Note: the PDK is modified. The flow below ran on ASAP7 with modified .lib files, in which the cells' delays, pin capacitances and power were randomly rescaled. The results are therefore not those of the original ASAP7. The other PDK files (.lef, .gds, wire RC) are unchanged.

File: src/rtl/serial_sub_pkg.sv
// ---------------------------------------------------------------------------
// serial_sub_pkg
//   Shared definitions for the bit-serial subtract sequencer: the FSM state
//   encoding, the widest supported operand width and the helper that sizes
//   the bit counter.
// ---------------------------------------------------------------------------
package serial_sub_pkg;

    localparam int MAX_WIDTH = 32;

    typedef enum logic [1:0] {
        ST_IDLE = 2'd0,
        ST_RUN  = 2'd1,
        ST_DONE = 2'd2
    } state_t;

    // A 1-bit operand still needs a 1-bit counter (its only value is 0).
    function automatic int cnt_width(input int w);
        if (w > 1) begin
            return $clog2(w);
        end else begin
            return 1;
        end
    endfunction

endpackage

File: src/rtl/full_subtractor_c.sv
// ---------------------------------------------------------------------------
// full_subtractor_c
//   One-bit full subtractor: a - b - bin.
//   Ports:
//     a, b  in   operand bits (minuend, subtrahend)
//     bin   in   borrow in
//     diff  out  difference bit
//     bout  out  borrow out
// ---------------------------------------------------------------------------
module full_subtractor_c (
    input  logic a,
    input  logic b,
    input  logic bin,
    output logic diff,
    output logic bout
);

    assign diff = a ^ b ^ bin;
    // Borrow when b exceeds a, or when they are equal and a borrow arrives.
    assign bout = (~a & b) | (~(a ^ b) & bin);

endmodule

File: src/rtl/serial_subtractor_ctrl.sv
// ---------------------------------------------------------------------------
// serial_subtractor_ctrl
//   Bit-serial WIDTH-bit subtractor. Operands and borrow-in are captured on
//   an accepted start, fed LSB-first through one full_subtractor_c for WIDTH
//   cycles with the borrow carried in a flop, then the result is published
//   together with a one-cycle done pulse.
//   Ports:
//     clk    in   clock, all state on posedge
//     rst    in   synchronous active-high reset (aborts any operation)
//     start  in   request, accepted only while busy is low
//     a, b   in   minuend / subtrahend, sampled in the accepting cycle
//     bin    in   initial borrow, sampled in the accepting cycle
//     busy   out  high in RUN and DONE
//     done   out  one-cycle pulse when diff/bout are newly updated
//     diff   out  registered difference, held until next completion
//     bout   out  registered final borrow, held until next completion
// ---------------------------------------------------------------------------
module serial_subtractor_ctrl
    import serial_sub_pkg::*;
#(
    parameter int WIDTH = 8
) (
    input  logic             clk,
    input  logic             rst,
    input  logic             start,
    input  logic [WIDTH-1:0] a,
    input  logic [WIDTH-1:0] b,
    input  logic             bin,
    output logic             busy,
    output logic             done,
    output logic [WIDTH-1:0] diff,
    output logic             bout
);

    localparam int CW = cnt_width(WIDTH);
    localparam logic [CW-1:0] CNT_LAST = CW'(WIDTH - 1);
    localparam logic [CW-1:0] CNT_ONE  = CW'(1);

    state_t           state_r;
    logic [CW-1:0]    cnt_r;
    logic [WIDTH-1:0] a_sr_r;
    logic [WIDTH-1:0] b_sr_r;
    logic [WIDTH-1:0] r_sr_r;
    logic             brw_r;
    logic             busy_r;
    logic             done_r;
    logic [WIDTH-1:0] diff_r;
    logic             bout_r;

    logic             cell_diff_s;
    logic             cell_bout_s;
    logic [WIDTH-1:0] r_next_s;

    full_subtractor_c u_cell (
        .a    (a_sr_r[0]),
        .b    (b_sr_r[0]),
        .bin  (brw_r),
        .diff (cell_diff_s),
        .bout (cell_bout_s)
    );

    // Result shift register input: the new bit enters at the MSB so that
    // after WIDTH shifts the LSB computed first sits at bit 0.
    generate
        if (WIDTH == 1) begin : g_r_one
            assign r_next_s = cell_diff_s;
        end else begin : g_r_multi
            assign r_next_s = {cell_diff_s, r_sr_r[WIDTH-1:1]};
        end
    endgenerate

    // Sequencer FSM with datapath shift registers and registered outputs.
    always_ff @(posedge clk) begin
        if (rst) begin
            state_r <= ST_IDLE;
            cnt_r   <= '0;
            a_sr_r  <= '0;
            b_sr_r  <= '0;
            r_sr_r  <= '0;
            brw_r   <= 1'b0;
            busy_r  <= 1'b0;
            done_r  <= 1'b0;
            diff_r  <= '0;
            bout_r  <= 1'b0;
        end else begin
            case (state_r)
                ST_IDLE: begin
                    done_r <= 1'b0;
                    if (start) begin
                        a_sr_r  <= a;
                        b_sr_r  <= b;
                        brw_r   <= bin;
                        r_sr_r  <= '0;
                        cnt_r   <= '0;
                        busy_r  <= 1'b1;
                        state_r <= ST_RUN;
                    end else begin
                        busy_r  <= 1'b0;
                        state_r <= ST_IDLE;
                    end
                end
                ST_RUN: begin
                    r_sr_r <= r_next_s;
                    brw_r  <= cell_bout_s;
                    a_sr_r <= a_sr_r >> 1;
                    b_sr_r <= b_sr_r >> 1;
                    if (cnt_r == CNT_LAST) begin
                        diff_r  <= r_next_s;
                        bout_r  <= cell_bout_s;
                        done_r  <= 1'b1;
                        state_r <= ST_DONE;
                    end else begin
                        cnt_r   <= cnt_r + CNT_ONE;
                        state_r <= ST_RUN;
                    end
                end
                ST_DONE: begin
                    done_r  <= 1'b0;
                    busy_r  <= 1'b0;
                    state_r <= ST_IDLE;
                end
                default: begin
                    done_r  <= 1'b0;
                    busy_r  <= 1'b0;
                    state_r <= ST_IDLE;
                end
            endcase
        end
    end

    assign busy = busy_r;
    assign done = done_r;
    assign diff = diff_r;
    assign bout = bout_r;

endmodule

File: config.mk
export PLATFORM = asap7
export DESIGN_NAME = serial_subtractor_ctrl
export DESIGN_NICKNAME = d
export VERILOG_FILES = /design/src/rtl/serial_sub_pkg.sv /design/src/rtl/full_subtractor_c.sv /design/src/rtl/serial_subtractor_ctrl.sv
export SDC_FILE = /design/constraint.sdc
export NUM_CORES = 1
export LEC_CHECK = 0
export BC_NLDM_LIB_FILES = /design/modified/asap7sc7p5t_AO_RVT_FF_nldm_211120.lib /design/modified/asap7sc7p5t_INVBUF_RVT_FF_nldm_220122.lib /design/modified/asap7sc7p5t_OA_RVT_FF_nldm_211120.lib /design/modified/asap7sc7p5t_SIMPLE_RVT_FF_nldm_211120.lib /design/modified/asap7sc7p5t_SEQ_RVT_FF_nldm_220123.lib
export BUFFER_PORTS_ARGS = -buffer_cell BUFx4_ASAP7_75t_R
export CORE_MARGIN = 1
export CORE_UTILIZATION = 56
export CORNER = BC
export CTS_BUF_LIST = BUFx8_ASAP7_75t_R BUFx16f_ASAP7_75t_R
export DETAILED_ROUTE_END_ITERATION = 12
export GPL_ROUTABILITY_DRIVEN = 0
export PLACE_DENSITY = 0.89
export SYNTH_ARGS = -nofsm -noshare
export SYNTH_HDL_FRONTEND = slang
export SYNTH_SLANG_ARGS = --single-unit
File: constraint.sdc
# times in ps, capacitances in fF
create_clock -name clk -period 209 [get_ports clk]
set_input_delay 20.9 -clock clk [delete_from_list [all_inputs] [get_ports clk]]
set_output_delay 20.9 -clock clk [all_outputs]
set_load 0.5 [all_outputs]
File: asap7_excerpts/config.mk
# Some lines of asap7/config.mk
# The design's config.mk overrides what is set with ?=.
export DONT_USE_CELLS          = *x1p*_ASAP7* *xp*_ASAP7*
export DONT_USE_CELLS          += SDF* ICG*
export MIN_ROUTING_LAYER       ?= M2
export MIN_CLK_ROUTING_LAYER   ?= M4
export MAX_ROUTING_LAYER       ?= M7
File: asap7_excerpts/tech.lef
# Some lines of asap7/lef/asap7_tech_1x_201209.lef
LAYER M2
  TYPE ROUTING ;
  DIRECTION HORIZONTAL ;
  WIDTH 0.018 ;
  PITCH 0.045 0.036 ;
END M2
LAYER M3
  TYPE ROUTING ;
  DIRECTION VERTICAL ;
  PITCH 0.036 ;
  WIDTH 0.018 ;
END M3
LAYER M4
  TYPE ROUTING ;
  DIRECTION HORIZONTAL ;
  PITCH 0.048 ;
  WIDTH 0.024 ;
END M4
LAYER M5
  TYPE ROUTING ;
  DIRECTION VERTICAL ;
  PITCH 0.048 ;
  WIDTH 0.024 ;
END M5
LAYER M6
  TYPE ROUTING ;
  DIRECTION HORIZONTAL ;
  PITCH 0.064 ;
  WIDTH 0.032 ;
END M6
LAYER M7
  TYPE ROUTING ;
  DIRECTION VERTICAL ;
  PITCH 0.064 ;
  WIDTH 0.032 ;
  TYPE ROUTING ;
  DIRECTION VERTICAL ;
END M7
# Some lines of asap7/lef/asap7sc7p5t_28_R_1x_220121a.lef
SITE asap7sc7p5t
  CLASS CORE ;
  SIZE 0.054 BY 0.270 ;
END asap7sc7p5t
File: asap7_excerpts/setRC.tcl
# Some lines of asap7/setRC.tcl
# kohm/um and fF/um, for estimates until the routed wires are extracted.
set_layer_rc -layer M2 -resistance 4.62311E-02 -capacitance 1.84542E-01
set_layer_rc -layer M3 -resistance 3.63251E-02 -capacitance 1.53955E-01
set_layer_rc -layer M4 -resistance 2.03083E-02 -capacitance 1.89434E-01
set_layer_rc -layer M5 -resistance 1.93005E-02 -capacitance 1.71593E-01
set_layer_rc -layer M6 -resistance 1.18619E-02 -capacitance 1.76146E-01
set_layer_rc -layer M7 -resistance 1.25311E-02 -capacitance 1.47030E-01
set_wire_rc -signal -resistance 3.23151E-02 -capacitance 1.73323E-01
set_wire_rc -clock -resistance 5.13971E-02 -capacitance 1.44549E-01
File: asap7_excerpts/modified/cells.lib
/* modified .lib (not the original values) */
/* An excerpt, not the whole library; the values are the modified ones that the flow read. It holds,
   for a selection of cell families, the type with the most instances after synthesis (run 1). It
   also covers part of the worst setup path after synthesis (run 1). Some of that path's arcs have
   their delay table, with only the index points near the path's slews and loads. Of an arc's
   conditions, only those that set its delay on the path are kept. Further tables are examples, with
   their first few index points only. All files have the units and conditions of the first.
   Everything else is left out. */
/* /design/modified/asap7sc7p5t_AO_RVT_FF_nldm_211120.lib (modified) */
library (asap7sc7p5t_AO_RVT_FF_nldm_211120) {
  delay_model : table_lookup;
  capacitive_load_unit (1,ff);
  leakage_power_unit : "1pW";
  time_unit : "1ps";
  voltage_unit : "1V";
  nom_voltage : 0.77;
  lu_table_template (delay_template_7x7_x1) {
    variable_1 : input_net_transition;
    variable_2 : total_output_net_capacitance;
  }
  power_lut_template (power_template_7x7_x1) {
    variable_1 : input_transition_time;
    variable_2 : total_output_net_capacitance;
  }
  cell (AOI221x1_ASAP7_75t_R) {
    area : 0.20412;
    leakage_power () {
      value : 130.36;
    }
    pin (Y) {
      direction : output;
      function : "(!A1 * !B1 * !C) + (!A1 * !B2 * !C) + (!A2 * !B1 * !C) + (!A2 * !B2 * !C)";
      timing () {
        related_pin : "A1";
        timing_sense : negative_unate;
        timing_type : combinational;
        cell_rise (delay_template_7x7_x1) {
          index_1 ("5, 10");
          index_2 ("0.72, 1.44, 2.88");
          values ( \
            "11.188, 14.2341, 20.2252", \
            "12.3016, 15.3862, 21.4028" \
          );
        }
      }
      internal_power () {
        related_pin : "C";
        when : "(!A1 * !A2 * !B1 * !B2)";
        rise_power (power_template_7x7_x1) {
          index_1 ("5, 10, 20");
          index_2 ("0.72, 1.44");
          values ( \
            "0.391627, 0.396399", \
            "0.382058, 0.386993", \
            "0.380877, 0.384517" \
          );
        }
      }
    }
    pin (A1) {
      direction : input;
      capacitance : 1.24885;
    }
    pin (A2) {
      direction : input;
      capacitance : 1.19003;
    }
    pin (B1) {
      direction : input;
      capacitance : 1.25191;
    }
    pin (B2) {
      direction : input;
      capacitance : 1.19961;
    }
    pin (C) {
      direction : input;
      capacitance : 1.22028;
    }
  }
}
/* /design/modified/asap7sc7p5t_INVBUF_RVT_FF_nldm_220122.lib (modified) */
library (asap7sc7p5t_INVBUF_RVT_FF_nldm_211120) {
  lu_table_template (delay_template_7x7_x1) {
    variable_1 : input_net_transition;
    variable_2 : total_output_net_capacitance;
  }
  cell (BUFx2_ASAP7_75t_R) {
    area : 0.0729;
    leakage_power () {
      value : 135.687;
    }
    pin (Y) {
      direction : output;
      function : "A";
    }
    pin (A) {
      direction : input;
      capacitance : 0.802088;
    }
  }
  cell (BUFx6f_ASAP7_75t_R) {
    area : 0.1458;
    pin (Y) {
      direction : output;
      function : "A";
      timing () {
        related_pin : "A";
        timing_sense : positive_unate;
        timing_type : combinational;
        cell_fall (delay_template_7x7_x1) {
          index_1 ("5, 10, 20, 40");
          index_2 ("2.88, 5.76, 11.52, 23.04");
          values ( \
            "9.4463, 10.7673, 12.9873, 16.9254", \
            "10.8257, 12.1371, 14.3735, 18.3037", \
            "13.3169, 14.6486, 16.844, 20.772", \
            "16.8923, 18.2979, 20.5951, 24.6078" \
          );
        }
      }
    }
    pin (A) {
      direction : input;
      capacitance : 1.85309;
    }
  }
  cell (INVx1_ASAP7_75t_R) {
    area : 0.04374;
    leakage_power () {
      value : 74.3649;
    }
    pin (Y) {
      direction : output;
      function : "!A";
      timing () {
        related_pin : "A";
        timing_sense : negative_unate;
        timing_type : combinational;
        cell_rise (delay_template_7x7_x1) {
          index_1 ("5, 10, 20");
          index_2 ("0.72, 1.44");
          values ( \
            "4.58177, 6.32393", \
            "5.88563, 7.80744", \
            "7.73084, 10.2836" \
          );
        }
      }
    }
    pin (A) {
      direction : input;
      capacitance : 1.02557;
    }
  }
}
/* /design/modified/asap7sc7p5t_OA_RVT_FF_nldm_211120.lib (modified) */
library (asap7sc7p5t_OA_RVT_FF_nldm_211120) {
  lu_table_template (delay_template_7x7_x1) {
    variable_1 : input_net_transition;
    variable_2 : total_output_net_capacitance;
  }
  cell (OA211x2_ASAP7_75t_R) {
    area : 0.11664;
    pin (Y) {
      direction : output;
      function : "(A1 * B * C) + (A2 * B * C)";
      timing () {
        related_pin : "B";
        timing_sense : positive_unate;
        timing_type : combinational;
        when : "(A1 * !A2 * C)";
        cell_rise (delay_template_7x7_x1) {
          index_1 ("5, 10, 20, 40");
          index_2 ("1.44, 2.88, 5.76");
          values ( \
            "12.7906, 14.6298, 17.6868", \
            "13.443, 15.2816, 18.34", \
            "14.8095, 16.6484, 19.7043", \
            "16.9475, 18.8021, 21.8983" \
          );
        }
      }
    }
    pin (A1) {
      direction : input;
      capacitance : 0.779279;
    }
    pin (A2) {
      direction : input;
      capacitance : 0.821403;
    }
    pin (B) {
      direction : input;
      capacitance : 0.629304;
    }
    pin (C) {
      direction : input;
      capacitance : 0.644056;
    }
  }
  cell (OA21x2_ASAP7_75t_R) {
    area : 0.10206;
    leakage_power () {
      value : 261.649;
    }
    pin (Y) {
      direction : output;
      function : "(A1 * B) + (A2 * B)";
    }
    pin (A1) {
      direction : input;
      capacitance : 0.890434;
    }
    pin (A2) {
      direction : input;
      capacitance : 0.933826;
    }
    pin (B) {
      direction : input;
      capacitance : 0.916302;
    }
  }
}
/* /design/modified/asap7sc7p5t_SIMPLE_RVT_FF_nldm_211120.lib (modified) */
library (asap7sc7p5t_SIMPLE_RVT_FF_nldm_250407) {
  lu_table_template (delay_template_7x7) {
    variable_1 : input_net_transition;
    variable_2 : total_output_net_capacitance;
  }
  power_lut_template (power_template_7x7) {
    variable_1 : input_transition_time;
    variable_2 : total_output_net_capacitance;
  }
  cell (AND2x2_ASAP7_75t_R) {
    area : 0.08748;
    cell_leakage_power : 163.587;
    leakage_power () {
      value : 163.587;
    }
    pin (Y) {
      direction : output;
      function : "(A * B)";
      timing () {
        related_pin : "A";
        timing_sense : positive_unate;
        timing_type : combinational;
        cell_rise (delay_template_7x7) {
          index_1 ("5, 10");
          index_2 ("1.44, 2.88, 5.76");
          values ( \
            "12.1676, 14.2511, 17.8451", \
            "12.9798, 15.0613, 18.6505" \
          );
        }
      }
    }
    pin (A) {
      direction : input;
      capacitance : 0.83698;
    }
    pin (B) {
      direction : input;
      capacitance : 0.853976;
    }
  }
  cell (FAx1_ASAP7_75t_R) {
    area : 0.20412;
    cell_leakage_power : 200.693;
    leakage_power () {
      value : 200.693;
    }
    pin (CON) {
      direction : output;
      function : "(!A * !B) + (!A * !CI) + (!B * !CI)";
      timing () {
        related_pin : "A";
        timing_sense : negative_unate;
        timing_type : combinational;
        cell_rise (delay_template_7x7) {
          index_1 ("5, 10");
          index_2 ("0.72, 1.44, 2.88");
          values ( \
            "11.2369, 14.2608, 20.2422", \
            "12.3203, 15.3544, 21.3535" \
          );
        }
      }
    }
    pin (SN) {
      direction : output;
      function : "(A * B * !CI) + (A * !B * CI) + (!A * B * CI) + (!A * !B * !CI)";
    }
    pin (A) {
      direction : input;
      capacitance : 2.65626;
    }
    pin (B) {
      direction : input;
      capacitance : 2.91457;
    }
    pin (CI) {
      direction : input;
      capacitance : 2.14668;
    }
  }
  cell (NAND2x1_ASAP7_75t_R) {
    area : 0.08748;
    cell_leakage_power : 173.794;
    leakage_power () {
      value : 173.794;
    }
    pin (Y) {
      direction : output;
      function : "(!A) + (!B)";
      timing () {
        related_pin : "B";
        timing_sense : negative_unate;
        timing_type : combinational;
        cell_rise (delay_template_7x7) {
          index_1 ("5, 10");
          index_2 ("0.72, 1.44, 2.88");
          values ( \
            "6.10502, 8.14585, 12.0317", \
            "7.64779, 9.71806, 13.6124" \
          );
        }
      }
      internal_power () {
        related_pin : "B";
        rise_power (power_template_7x7) {
          index_1 ("5, 10, 20");
          index_2 ("0.72, 1.44");
          values ( \
            "0.411797, 0.450228", \
            "0.375583, 0.408926", \
            "0.362781, 0.382727" \
          );
        }
      }
    }
    pin (A) {
      direction : input;
      capacitance : 1.56452;
    }
    pin (B) {
      direction : input;
      capacitance : 1.5668;
    }
  }
  cell (NOR2x1_ASAP7_75t_R) {
    area : 0.08748;
    cell_leakage_power : 131.655;
    leakage_power () {
      value : 131.655;
    }
    pin (Y) {
      direction : output;
      function : "(!A * !B)";
      timing () {
        related_pin : "A";
        timing_sense : negative_unate;
        timing_type : combinational;
        cell_rise (delay_template_7x7) {
          index_1 ("5, 10");
          index_2 ("0.72, 1.44, 2.88");
          values ( \
            "4.8051, 6.14292, 8.75952", \
            "5.6682, 7.04872, 9.67841" \
          );
        }
      }
    }
    pin (A) {
      direction : input;
      capacitance : 1.47074;
    }
    pin (B) {
      direction : input;
      capacitance : 1.49066;
    }
  }
  cell (OR3x1_ASAP7_75t_R) {
    area : 0.08748;
    cell_leakage_power : 154.35;
    leakage_power () {
      value : 154.35;
    }
    pin (Y) {
      direction : output;
      function : "(A) + (B) + (C)";
      timing () {
        related_pin : "C";
        timing_sense : positive_unate;
        timing_type : combinational;
        cell_fall (delay_template_7x7) {
          index_1 ("20, 40, 80");
          index_2 ("1.44, 2.88");
          values ( \
            "25.8851, 30.3157", \
            "28.6259, 33.1844", \
            "32.8799, 37.5727" \
          );
        }
      }
    }
    pin (A) {
      direction : input;
      capacitance : 0.719065;
    }
    pin (B) {
      direction : input;
      capacitance : 0.674506;
    }
    pin (C) {
      direction : input;
      capacitance : 0.710895;
    }
  }
}
/* /design/modified/asap7sc7p5t_SEQ_RVT_FF_nldm_220123.lib (modified) */
library (asap7sc7p5t_SEQ_RVT_FF_nldm_220123) {
  lu_table_template (delay_template_7x7) {
    variable_1 : input_net_transition;
    variable_2 : total_output_net_capacitance;
  }
  power_lut_template (passive_power_template_7x1) {
    variable_1 : input_transition_time;
  }
  cell (DFFHQNx1_ASAP7_75t_R) {
    area : 0.2916;
    leakage_power () {
      value : 430.996;
    }
    pin (QN) {
      direction : output;
      function : "IQN";
      timing () {
        related_pin : "CLK";
        timing_sense : non_unate;
        timing_type : rising_edge;
        cell_fall (delay_template_7x7) {
          index_1 ("5, 10, 20");
          index_2 ("2.88, 5.76");
          values ( \
            "43.2281, 52.4425", \
            "44.8188, 54.0322", \
            "47.6371, 56.8535" \
          );
        }
      }
    }
    pin (CLK) {
      direction : input;
      capacitance : 0.605532;
      internal_power () {
        when : "(!D * !QN)";
        fall_power (passive_power_template_7x1) {
          index_1 ("5, 10");
          values ( \
            "0.890524, 0.883336" \
          );
        }
      }
    }
    pin (D) {
      direction : input;
      capacitance : 0.720766;
    }
    ff (IQN,IQNN) {
      clocked_on : "CLK";
      next_state : "!D";
    }
  }
}
# results with the modified .lib
---- Cells and area after synthesis (run 1), for the excerpt's cell types ----
instances and area
  library cell      count  area (um^2)
  DFFHQNx1          40     11.664
  INVx1             30     1.312
  NAND2x1           23     2.012
  OA21x2            16     1.633
  AOI221x1          14     2.858
  OA211x2           11     1.283
  BUFx2             7      0.510
  AND2x2            3      0.262
  NOR2x1            3      0.262
  OR3x1             3      0.262
  BUFx6f            2      0.292
  FAx1              1      0.204
  other types (13)  30     3.470
  total             183    26.025

---- Cell delays on the worst setup path before layout (run 1) ----
Ideal clock, no wire load.
launch
  path kind ............................... register -> register
  clock arrival at the launching flip-flop .. 0.0 ps
arc by arc
  library cell  pins     edges       slew at the input (ps)  load capacitance (fF)  cell delay (ps)
  DFFHQNx1      CLK->QN  rise->fall  0.0                     4.55                   47.0
  OR3x2         B->Y     fall->fall  33.9                    5.08                   38.2
  OR3x1         C->Y     fall->fall  20.5                    1.85                   27.2
  BUFx6f        A->Y     fall->fall  15.4                    11.88                  15.8
  BUFx6f        A->Y     fall->fall  11.0                    9.70                   13.9
  NAND2x1       B->Y     fall->rise  9.5                     0.63                   7.2
  OA211x2       B->Y     rise->rise  12.9                    0.72                   12.9
at the end point
  arrival ................................. 162.2 ps
  data required time ...................... 193.5 ps
  slack ................................... 31.2 ps

# results with the modified .lib
==> results of run 1 <==
==> logic make-up after synthesis <==
family | count (synthesis) | share of synthesized area, %
AOI/OAI and AO/OA | 61 | 31.71
buffers and inverters | 42 | 9.244
adders and majority gates | 1 | 0.7843
DFF | 40 | 44.82
and+or+nand+nor | 39 | 13.45
==> sequential cells by signal, indices dropped and copies added (netlist names) <==
name and count:
b_sr_r 8, diff 8, busy 1, a_sr_r 8, bout 1, done 1, brw_r 1, cnt_r 3
r_sr_r 7, state_r 2
==> layout make-up <==
type | instances | area, um^2 | area share (%)
tap | 48 | 1.400 | 4.501
multi-input combinational | 101 | 11.96 | 38.44
timing repair buffer | 37 | 3.732 | 12.00
inverter | 30 | 1.312 | 4.219
sequential | 40 | 11.66 | 37.51
clock inverter | 3 | 0.1604 | 0.5157
clock buffer | 5 | 0.8748 | 2.813
==> layer usage <==
metal	routed length, um	track usage, %
M4	40	3.779
M5	17	3.007
M3	215	14.67
M7	0	0
M2	155	15.56
M6	0	0
==> cell usage in the layout (no fill, tap or decap), types with 3 or more instances in the layout <==
cell type / instances
OR3x1_ASAP7_75t_R: 3
DFFHQNx1_ASAP7_75t_R: 40
INVx1_ASAP7_75t_R: 31
NAND2x1_ASAP7_75t_R: 23
AND3x1_ASAP7_75t_R: 3
BUFx4_ASAP7_75t_R: 30
OA211x2_ASAP7_75t_R: 11
BUFx3_ASAP7_75t_R: 6
AOI21x1_ASAP7_75t_R: 3
BUFx8_ASAP7_75t_R: 5
NOR2x1_ASAP7_75t_R: 3
OA21x2_ASAP7_75t_R: 16
OAI22x1_ASAP7_75t_R: 7
AND2x2_ASAP7_75t_R: 3
AO21x1_ASAP7_75t_R: 5
AOI221x1_ASAP7_75t_R: 14
==> cells in the mapped netlist (5+ instances only) <==
cell,count,area (um^2)
DFFHQNx1_ASAP7_75t_R,40,11.66
AOI221x1_ASAP7_75t_R,14,2.858
NAND2x1_ASAP7_75t_R,23,2.012
INVx1_ASAP7_75t_R,30,1.312
BUFx2_ASAP7_75t_R,7,0.5103
OA211x2_ASAP7_75t_R,11,1.283
AO21x1_ASAP7_75t_R,5,0.4374
OA21x2_ASAP7_75t_R,16,1.633
OAI22x1_ASAP7_75t_R,7,1.021
==> stage by stage <==
step / hold WS (ps) / power [W] / std cells
after global placement: 37.06 / 0.0005009 / 256
after floorplan: 31.02 / 0.0004779 / 183
after CTS: 10.48 / 0.0007496 / 264
after global routing: 10.29 / 0.0007614 / 264
after detailed placement: 37.35 / 0.0005028 / 256
final: 9.285 / 0.0007478 / 264
==> worst paths after layout <==
path,startpoint,end,slack (ps)
setup reg to reg,cnt_r[0],diff[6],20
setup / recovery,cnt_r[0],diff[6],20
hold reg to reg,r_sr_r[1],r_sr_r[1],38
hold / removal,rst,cnt_r[2],9
==> report_power, final <==
part | switching [W] | internal [W]
Sequential | 0.0000132 | 0.000373
Clock | 0.000117 | 0.000137
Combinational | 0.0000561 | 0.0000518
Total | 0.000186 | 0.000561
==> qor.txt, run 1 <==
=================================================================================
Number of synthesized register bits                                            40
Ant diodes                                                                      0
Post-CTS Hold Fix Bufs                                                          0
Fin. Hold Viols                                                                 0
Post-Route Utilization                                                     71.10%
Post-detailed-route via-to-cell ratio                                       6.337
Post-synthesis to final-layout area growth                                 19.50%
Number of antenna-violating nets in the routed design                           0
PD cells                                                             24050 nW/um^2
Critical path, cell by cell                                          OR3x2, OR3x1, BUFx3, OR2x2, OA211x2
Maximum single-stage delay on the critical path                             52 ps
Vias in the first global route                                               1671
Port Buffer Count                                                              30
Chip height                                                              8.817 um
FMAX                                                                     5293 MHz
Outcome                                                              finished clean
Pre-CTS setup slack                                                      22.20 ps
Wire length of the first global-routing pass                               738 um
Total clock buffers created by CTS                                              5
Period Utilization, post-route                                             90.40%
DRC violation count after routing                                               0
Yosys synthesis warning count                                                   1
Per-cell routed wire length                                              1.625 um
Std-Cell Core Area                                                     43.74 um^2
Count of unique library cells instantiated by Yosys                            25
Most common flop cell mapped by yosys                                DFFHQNx1_ASAP7_75t_R
Required time worst endpoint                                               235 ps
Type of origin of the critical path                                     flip-flop
Async S/R FF share, synth                                                      0%
Post-synthesis instance area                                           26.03 um^2
Slew margin rel.                                                           76.26%
Aggregate global-route resource usage                                      7.562%
Number of vias in the routed layout                                          1673
Cell with the largest stage delay on the worst path                  DFFHQNx1_ASAP7_75t_R
Starting density of the core                                               59.50%
CTS Root Buffer Type                                                 BUFx8_ASAP7_75t_R
Hold/Removal Path Class                                                    in2reg
WL final                                                                   429 um
Crit path capture type                                                  flip-flop
Setup slack after layout                                                 20.05 ps
Aggregate negative setup slack                                               0 ps
RSZ-0062 raised after global routing                                        false
Crit path buffers/inverters                                                     1
Crit-path max FO                                                               17
Die boundary width                                                       8.817 um
Endpoints failing setup                                                         0
Clk buf depth                                                                   2
Setup Fix Bufs, Post-CTS                                                        0
Fill cell total of the finished layout                                        203
Sinks on the clock net                                                         40
Die area                                                               77.74 um^2
Cells on worst reg2reg path                                                     5
Maximum VDD drop                                                         4.765 mV
Router iterations before antenna repair                                         2
Pin count of the biggest net entering global routing                           29
Iteration-0 DRC Markers                                                         9
Worst clock skew on the final layout                                     1.634 ps
Design area                                                            31.10 um^2
Post-layout net count                                                         236
Post-place instance area                                               30.06 um^2
Number of maximum-capacitance constraint violations                             0
Critical path class                                                       reg2reg
Final HPWL from detailed placement                                       316.8 um
Total congestion overflow after global routing                                  0
Total nets after synthesis                                                    204
Worst-Skew Late Latency                                                     31 ps
Final Critical Period                                                    188.9 ps
I/O pin cnt                                                                    31
Number of instances resized during post-cts repair                              0
Number of logic stages on the critical path including buffering                 5
Cell count of the worst hold path                                               2
Count of mapped cells out of synthesis                                        183
Sequential share of the synthesized area                                   44.82%
Top cell family by delay on the critical path                        simple AND/OR/NAND/NOR gates
Clock slew seen by the registers of the worst setup and hold paths          10 ps
Clock tree from TritonCTS                                                    done
Critical path arrival                                                      215 ps
Pins over their slew limit                                                      0
Share of cells above drive strength 1                                      36.11%
FP Rows                                                                        24
Pleak                                                                    40.44 nW
Syn avg cell area                                                     0.1422 um^2
Maximum level of the CTS H-tree                                                 2
Worst-Margin Slew                                                        75.98 ps
=================================================================================
Power figures use the tool's default switching activity.
==> run 2: changes to the inputs <==
CELL_PAD_IN_SITES_DETAIL_PLACEMENT = 0   (was not set)
CELL_PAD_IN_SITES_GLOBAL_PLACEMENT = 2   (was not set)
CORE_UTILIZATION = 38   (was 56)
GPL_ROUTABILITY_DRIVEN = not set   (was 0)
PLACE_DENSITY = 0.9   (was 0.89)
# results with the modified .lib
==> run 2 against run 1 <==
Net effect: count of clock-buffer cells in the layout unchanged; combinational power about the same; die area increased by 36%; via count decreased by 3.2%; cell area increased by 1.1%; routed wire length decreased by 7.9%; clock skew increased by 0.057 ps; maximum frequency increased by 0.45%; critical path depth unchanged; global-route usage decreased by 2.8 points; sequential share of layout area decreased by 0.42 points.
==> qor.txt, run 2 (synthesized netlist as in run 1, its figures left out) <==
=================================================================================
Outcome                                                              finished clean
Final Critical Period                                                    188.1 ps
Hold/Removal Path Class                                                    in2reg
Net switching fraction of the power                                        24.82%
Critical path, cell by cell                                          OR3x2, OR3x1, BUFx3, OR2x2, OA211x2
Setup Fix Bufs, Post-CTS                                                        0
Number of maximum-capacitance constraint violations                             0
Crit-path max FO                                                               17
Leading cell type in the layout, fill and taps excluded              DFFHQNx1_ASAP7_75t_R
Std-Cell Core Area                                                     66.48 um^2
Required time worst endpoint                                               235 ps
Reg2Reg Launch Point                                                     cnt_r[0]
Pleak                                                                    40.44 nW
Final HPWL from detailed placement                                       280.7 um
Starting density of the core                                               39.14%
Critical path arrival                                                      214 ps
Aggregate global-route resource usage                                      4.777%
Pin count of the biggest net entering global routing                           33
Fin. Hold Viols                                                                 0
Fraction of power consumed by sequential logic                              51.6%
Endpoints failing setup                                                         0
Sinks on the clock net                                                         40
Sequential cell area in the final layout                               11.66 um^2
Post-CTS Hold Fix Bufs                                                          0
Vias in the first global route                                               1549
Post-synthesis to final-layout area growth                                 20.84%
PD cells                                                             23730 nW/um^2
Destination of the worst hold path                                       cnt_r[2]
DRC violation count after routing                                               0
CTS Root Buffer Type                                                 BUFx8_ASAP7_75t_R
Router iterations before antenna repair                                         3
Cell total after placement                                                    268
Iteration-0 DRC Markers                                                        58
I/O pin cnt                                                                    31
Reg-to-reg critical path endpoint                                         diff[6]
Slew margin rel.                                                           75.88%
Routability Congestion                                                     0.4948
Number of antenna-violating nets in the routed design                           0
Fill cell total of the finished layout                                        354
Highest-count cells in the layout ignoring fill and taps             40 x DFFHQNx1_ASAP7_75t_R, 31 x INVx1_ASAP7_75t_R, 30 x BUFx4_ASAP7_75t_R, 23 x NAND2x1_ASAP7_75t_R, 16 x OA21x2_ASAP7_75t_R
Maximum level of the CTS H-tree                                                 2
Number of instances resized during post-cts repair                              0
Number of vias in the routed layout                                          1620
Clock tree from TritonCTS                                                    done
Multi-input gate area in the final layout                              11.96 um^2
WL final                                                                   395 um
Per-cell routed wire length                                              1.431 um
Cells on worst reg2reg path                                                     5
Die area                                                               105.6 um^2
Worst-Skew Late Latency                                                     31 ps
Worst-Margin Slew                                                        77.20 ps
Reg-to-reg setup timing slack                                               21 ps
Wire length of the first global-routing pass                               681 um
Pins over their slew limit                                                      0
Internal power component                                              0.0005611 W
RSZ-0062 raised after global routing                                        false
Post-detailed-route via-to-cell ratio                                       5.870
Total clock buffers created by CTS                                              5
Crit path capture type                                                  flip-flop
FP Rows                                                                        30
Design Power                                                          0.0007464 W
FMAX                                                                     5316 MHz
Combinational Power Share                                                   14.3%
Post-Route Utilization                                                     47.30%
Number of cells in the finished layout apart from fillers                     276
Period Utilization, post-route                                             90.00%
Launch instance of the worst min-delay path                                   rst
Power spent charging and discharging nets                             0.0001852 W
Cell with the largest stage delay on the worst path                  DFFHQNx1_ASAP7_75t_R
Total congestion overflow after global routing                                  0
Relative contribution of the clock network to total power                   34.1%
Critical path class                                                       reg2reg
Share of cells above drive strength 1                                      36.11%
Worst clock skew on the final layout                                     1.691 ps
Maximum single-stage delay on the critical path                             52 ps
Cell count of the worst hold path                                               2
Clock slew seen by the registers of the worst setup and hold paths          11 ps
Ant diodes                                                                      0
Die boundary width                                                       10.28 um
Port Buffer Count                                                              30
Aggregate negative setup slack                                               0 ps
Clk buf depth                                                                   2
Type of origin of the critical path                                     flip-flop
Chip height                                                              10.28 um
Post-layout net count                                                         236
Maximum VDD drop                                                         5.320 mV
=================================================================================
==> run 2: through the flow <==
step	setup WS, ps	cell area (um^2)	hold WS (ps)
after floorplan	31.22	26.03	31.02
after global placement	24.76	30.41	37.34
after detailed placement	23.14	30.41	37.33
after CTS	22.44	31.45	10.95
after global routing	16.76	31.45	12.80
final	20.90	31.45	12.57
==> run 2: per-layer routing <==
metal	wire length, um	share of wire [%]	global-route usage, %
M2	176	45	10.84
M3	182	46	8.907
M4	24	6.1	2.096
M5	11	2.8	1.558
M6	0	0	0
M7	0	0	0
==> run 2: area by class of cell <==
class                   instances  area share, %
inverters                      30          4.172
repair buffers                 37          11.87
well taps                      60          5.563
flip-flops and latches         40          37.09
clock inverters                 3         0.5100
multi-input cells             101          38.02
clock buffers                   5          2.782
==> run 2: critical path: cells and delay by family, from the launching register on <==
family                 cells  cell delay [ps]
and+or+nand+nor            3               88
AOI/OAI and AO/OA          1               16
DFF                        1               52
buffers and inverters      1               22
==> run 2: power by group through the flow <==
| stage | Combinational, W | Sequential (W) | Clock (W) |
|---|---|---|---|
| 3_5_place_dp | 0.000107 | 0.000395 | 0 |
| 6_report | 0.000107 | 0.000385 | 0.000254 |
| 4_1_cts | 0.000107 | 0.000386 | 0.000257 |
| 2_1_floorplan | 0.0000828 | 0.000395 | 0 |
| 5_1_grt | 0.000111 | 0.000386 | 0.000266 |
| 3_3_place_gp | 0.000107 | 0.000395 | 0 |
==> run 2: worst max path at each step <==
stage / slack (ps) / to / cells after the start / start
floorplan: 31 / diff[7] / 6 / cnt_r[0]
global placement: 25 / diff[6] / 5 / cnt_r[0]
detailed placement: 23 / diff[6] / 5 / cnt_r[0]
CTS: 22 / diff[6] / 5 / cnt_r[0]
global route: 17 / diff[6] / 5 / cnt_r[0]
finish: 21 / diff[6] / 5 / cnt_r[0]
==> run 3: changes to the inputs <==
HOLD_SLACK_MARGIN = 15.0   (was not set)
# results with the modified .lib
==> run 3 against run 2 <==
Net effect: critical path depth unchanged; worst setup slack worse by 0.50 ps; clock power about the same; die area unchanged; cell area rose by 3.0%; critical endpoint unchanged; largest cell class unchanged; largest power group unchanged.
==> qor.txt, run 3 (synthesized netlist as in run 1, its figures left out) <==
=================================================================================
Pin count of the biggest net entering global routing                           33
Design Power                                                          0.0007529 W
Critical path startpoint                                                 cnt_r[0]
Leading cell type in the layout, fill and taps excluded              DFFHQNx1_ASAP7_75t_R
Internal power component                                              0.0005660 W
Fraction of power consumed by sequential logic                              51.2%
Final HPWL from detailed placement                                       280.7 um
Clock slew seen by the registers of the worst setup and hold paths          11 ps
Die area                                                               105.6 um^2
Sequential cell area in the final layout                               11.66 um^2
Highest-count cells in the layout ignoring fill and taps             40 x DFFHQNx1_ASAP7_75t_R, 31 x INVx1_ASAP7_75t_R, 30 x BUFx4_ASAP7_75t_R, 23 x NAND2x1_ASAP7_75t_R, 16 x OA21x2_ASAP7_75t_R
Combinational Power Share                                                   15.0%
Number of maximum-capacitance constraint violations                             0
Period Utilization, post-route                                             90.24%
Relative contribution of the clock network to total power                   33.8%
Critical path class                                                       reg2reg
Total clock buffers created by CTS                                              5
Router iterations before antenna repair                                         2
Aggregate negative setup slack                                               0 ps
Routability Congestion                                                     0.4948
Clk buf depth                                                                   2
Clock tree from TritonCTS                                                    done
Routing usage on M3                                                        9.196%
Number of vias in the routed layout                                          1676
Maximum VDD drop                                                         5.321 mV
Hold/Removal Path Class                                                    in2reg
Reg-to-reg critical path endpoint                                         diff[6]
CTS Root Buffer Type                                                 BUFx8_ASAP7_75t_R
Share of cells above drive strength 1                                      39.74%
Wire length of the first global-routing pass                               694 um
Std-Cell Core Area                                                     66.48 um^2
Slew margin rel.                                                           75.87%
FP Rows                                                                        30
RSZ-0062 raised after global routing                                        false
FMAX                                                                     5302 MHz
Vias in the first global route                                               1598
Fin. Hold Viols                                                                 0
Reg2Reg Launch Point                                                     cnt_r[0]
Total congestion overflow after global routing                                  0
Post-layout net count                                                         249
Pleak                                                                    41.32 nW
Worst-Margin Slew                                                        77.21 ps
Power spent charging and discharging nets                             0.0001869 W
Outcome                                                              finished clean
Crit path capture type                                                  flip-flop
Capturing element of the worst setup path                                 diff[6]
Cells on worst reg2reg path                                                     5
Chip height                                                              10.28 um
Type of origin of the critical path                                     flip-flop
Cell count of the worst hold path                                               3
Maximum level of the CTS H-tree                                                 2
Multi-input gate area in the final layout                              11.96 um^2
Per-cell routed wire length                                              1.398 um
Endpoints failing setup                                                         0
Setup Fix Bufs, Post-CTS                                                        0
PD cells                                                             23240 nW/um^2
Number of antenna-violating nets in the routed design                           0
Ant diodes                                                                      0
Required time worst endpoint                                               235 ps
Iteration-0 DRC Markers                                                        52
Sinks on the clock net                                                         40
Crit-path max FO                                                               17
Most utilized layer in the global route result                                 M2
M2 track demand over resource                                              10.74%
DRC violation count after routing                                               0
Post-synthesis to final-layout area growth                                 24.48%
Post-detailed-route via-to-cell ratio                                       5.799
Net switching fraction of the power                                        24.82%
WL final                                                                   404 um
Reg-to-reg setup timing slack                                               20 ps
Aggregate global-route resource usage                                      4.870%
Starting density of the core                                               39.14%
Pins over their slew limit                                                      0
I/O pin cnt                                                                    31
Worst-Skew Late Latency                                                     31 ps
Port Buffer Count                                                              30
Fill cell total of the finished layout                                        347
Critical path arrival                                                      215 ps
Worst clock skew on the final layout                                     1.883 ps
M4 usage in global routing                                                 2.208%
Final Critical Period                                                    188.6 ps
Die boundary width                                                       10.28 um
=================================================================================
-- run 3: changes by cell type in the layout (fill, tap and decap cells not counted) --
| cell | delta |
|---|---|
| BUFx2_ASAP7_75t_R | +13 |
-- run 3: per-layer routing --
layer,up-vias,wire (um)
M3,66,184
M5,0,14
M2,879,180
M1,714,-
M4,17,25
M7,-,0
M6,0,0
-- run 3: power by group through the flow --
stage | Clock (W) | Combinational (W) | Sequential, W
detailed placement | 0 | 0.000107 | 0.000395
finish | 0.000254 | 0.000113 | 0.000385
floorplan | 0 | 0.0000828 | 0.000395
global placement | 0 | 0.000107 | 0.000395
CTS | 0.000257 | 0.000114 | 0.000386
global route | 0.000266 | 0.000118 | 0.000386
-- run 3: how the worst min path moves through the flow --
stage	slack, ps	end	start
after CTS	15	a_sr_r[0]	a[0]
after detailed placement	37	r_sr_r[1]	r_sr_r[1]
after global routing	15	a_sr_r[0]	a[0]
after global placement	37	r_sr_r[1]	r_sr_r[1]
after floorplan	31	a_sr_r[4]	a[4]
final	15	a_sr_r[0]	a[0]
-- run 3: critical path, cell delays in order (launching register included) --
cell and delay (ps):
DFFHQNx1_ASAP7_75t_R 53, OR3x2_ASAP7_75t_R 39, OR3x1_ASAP7_75t_R 25, BUFx3_ASAP7_75t_R 22, OR2x2_ASAP7_75t_R 24, OA211x2_ASAP7_75t_R 16
-- run 3: cell type report --
class	instances	share of cell area [%]
inverter	30	4.050
clock buffer	5	2.700
tap	60	5.401
clock inverter	3	0.4950
multi-input combinational	101	36.90
sequential	40	36.00
timing repair buffer	50	14.45
-- run 3: stage by stage --
| step | util [%] | setup slack [ps] | hold slack [ps] | std cells | cell area, um^2 |
|---|---|---|---|---|---|
| after floorplan | - | 31.22 | 31.02 | 183 | 26.03 |
| after global placement | 45.75 | 24.76 | 37.34 | 268 | 30.41 |
| after detailed placement | 45.75 | 23.14 | 37.33 | 268 | 30.41 |
| after CTS | 48.73 | 22.44 | 15.20 | 289 | 32.40 |
| after global routing | 48.73 | 16.76 | 15.08 | 289 | 32.40 |
| final | 48.73 | 20.40 | 15.36 | 289 | 32.40 |
-- run 3: timing repair --
item	in CTS	in global routing
endpoints found under the hold margin	13	0
gates resized for setup	0	0
hold buffers	13	0
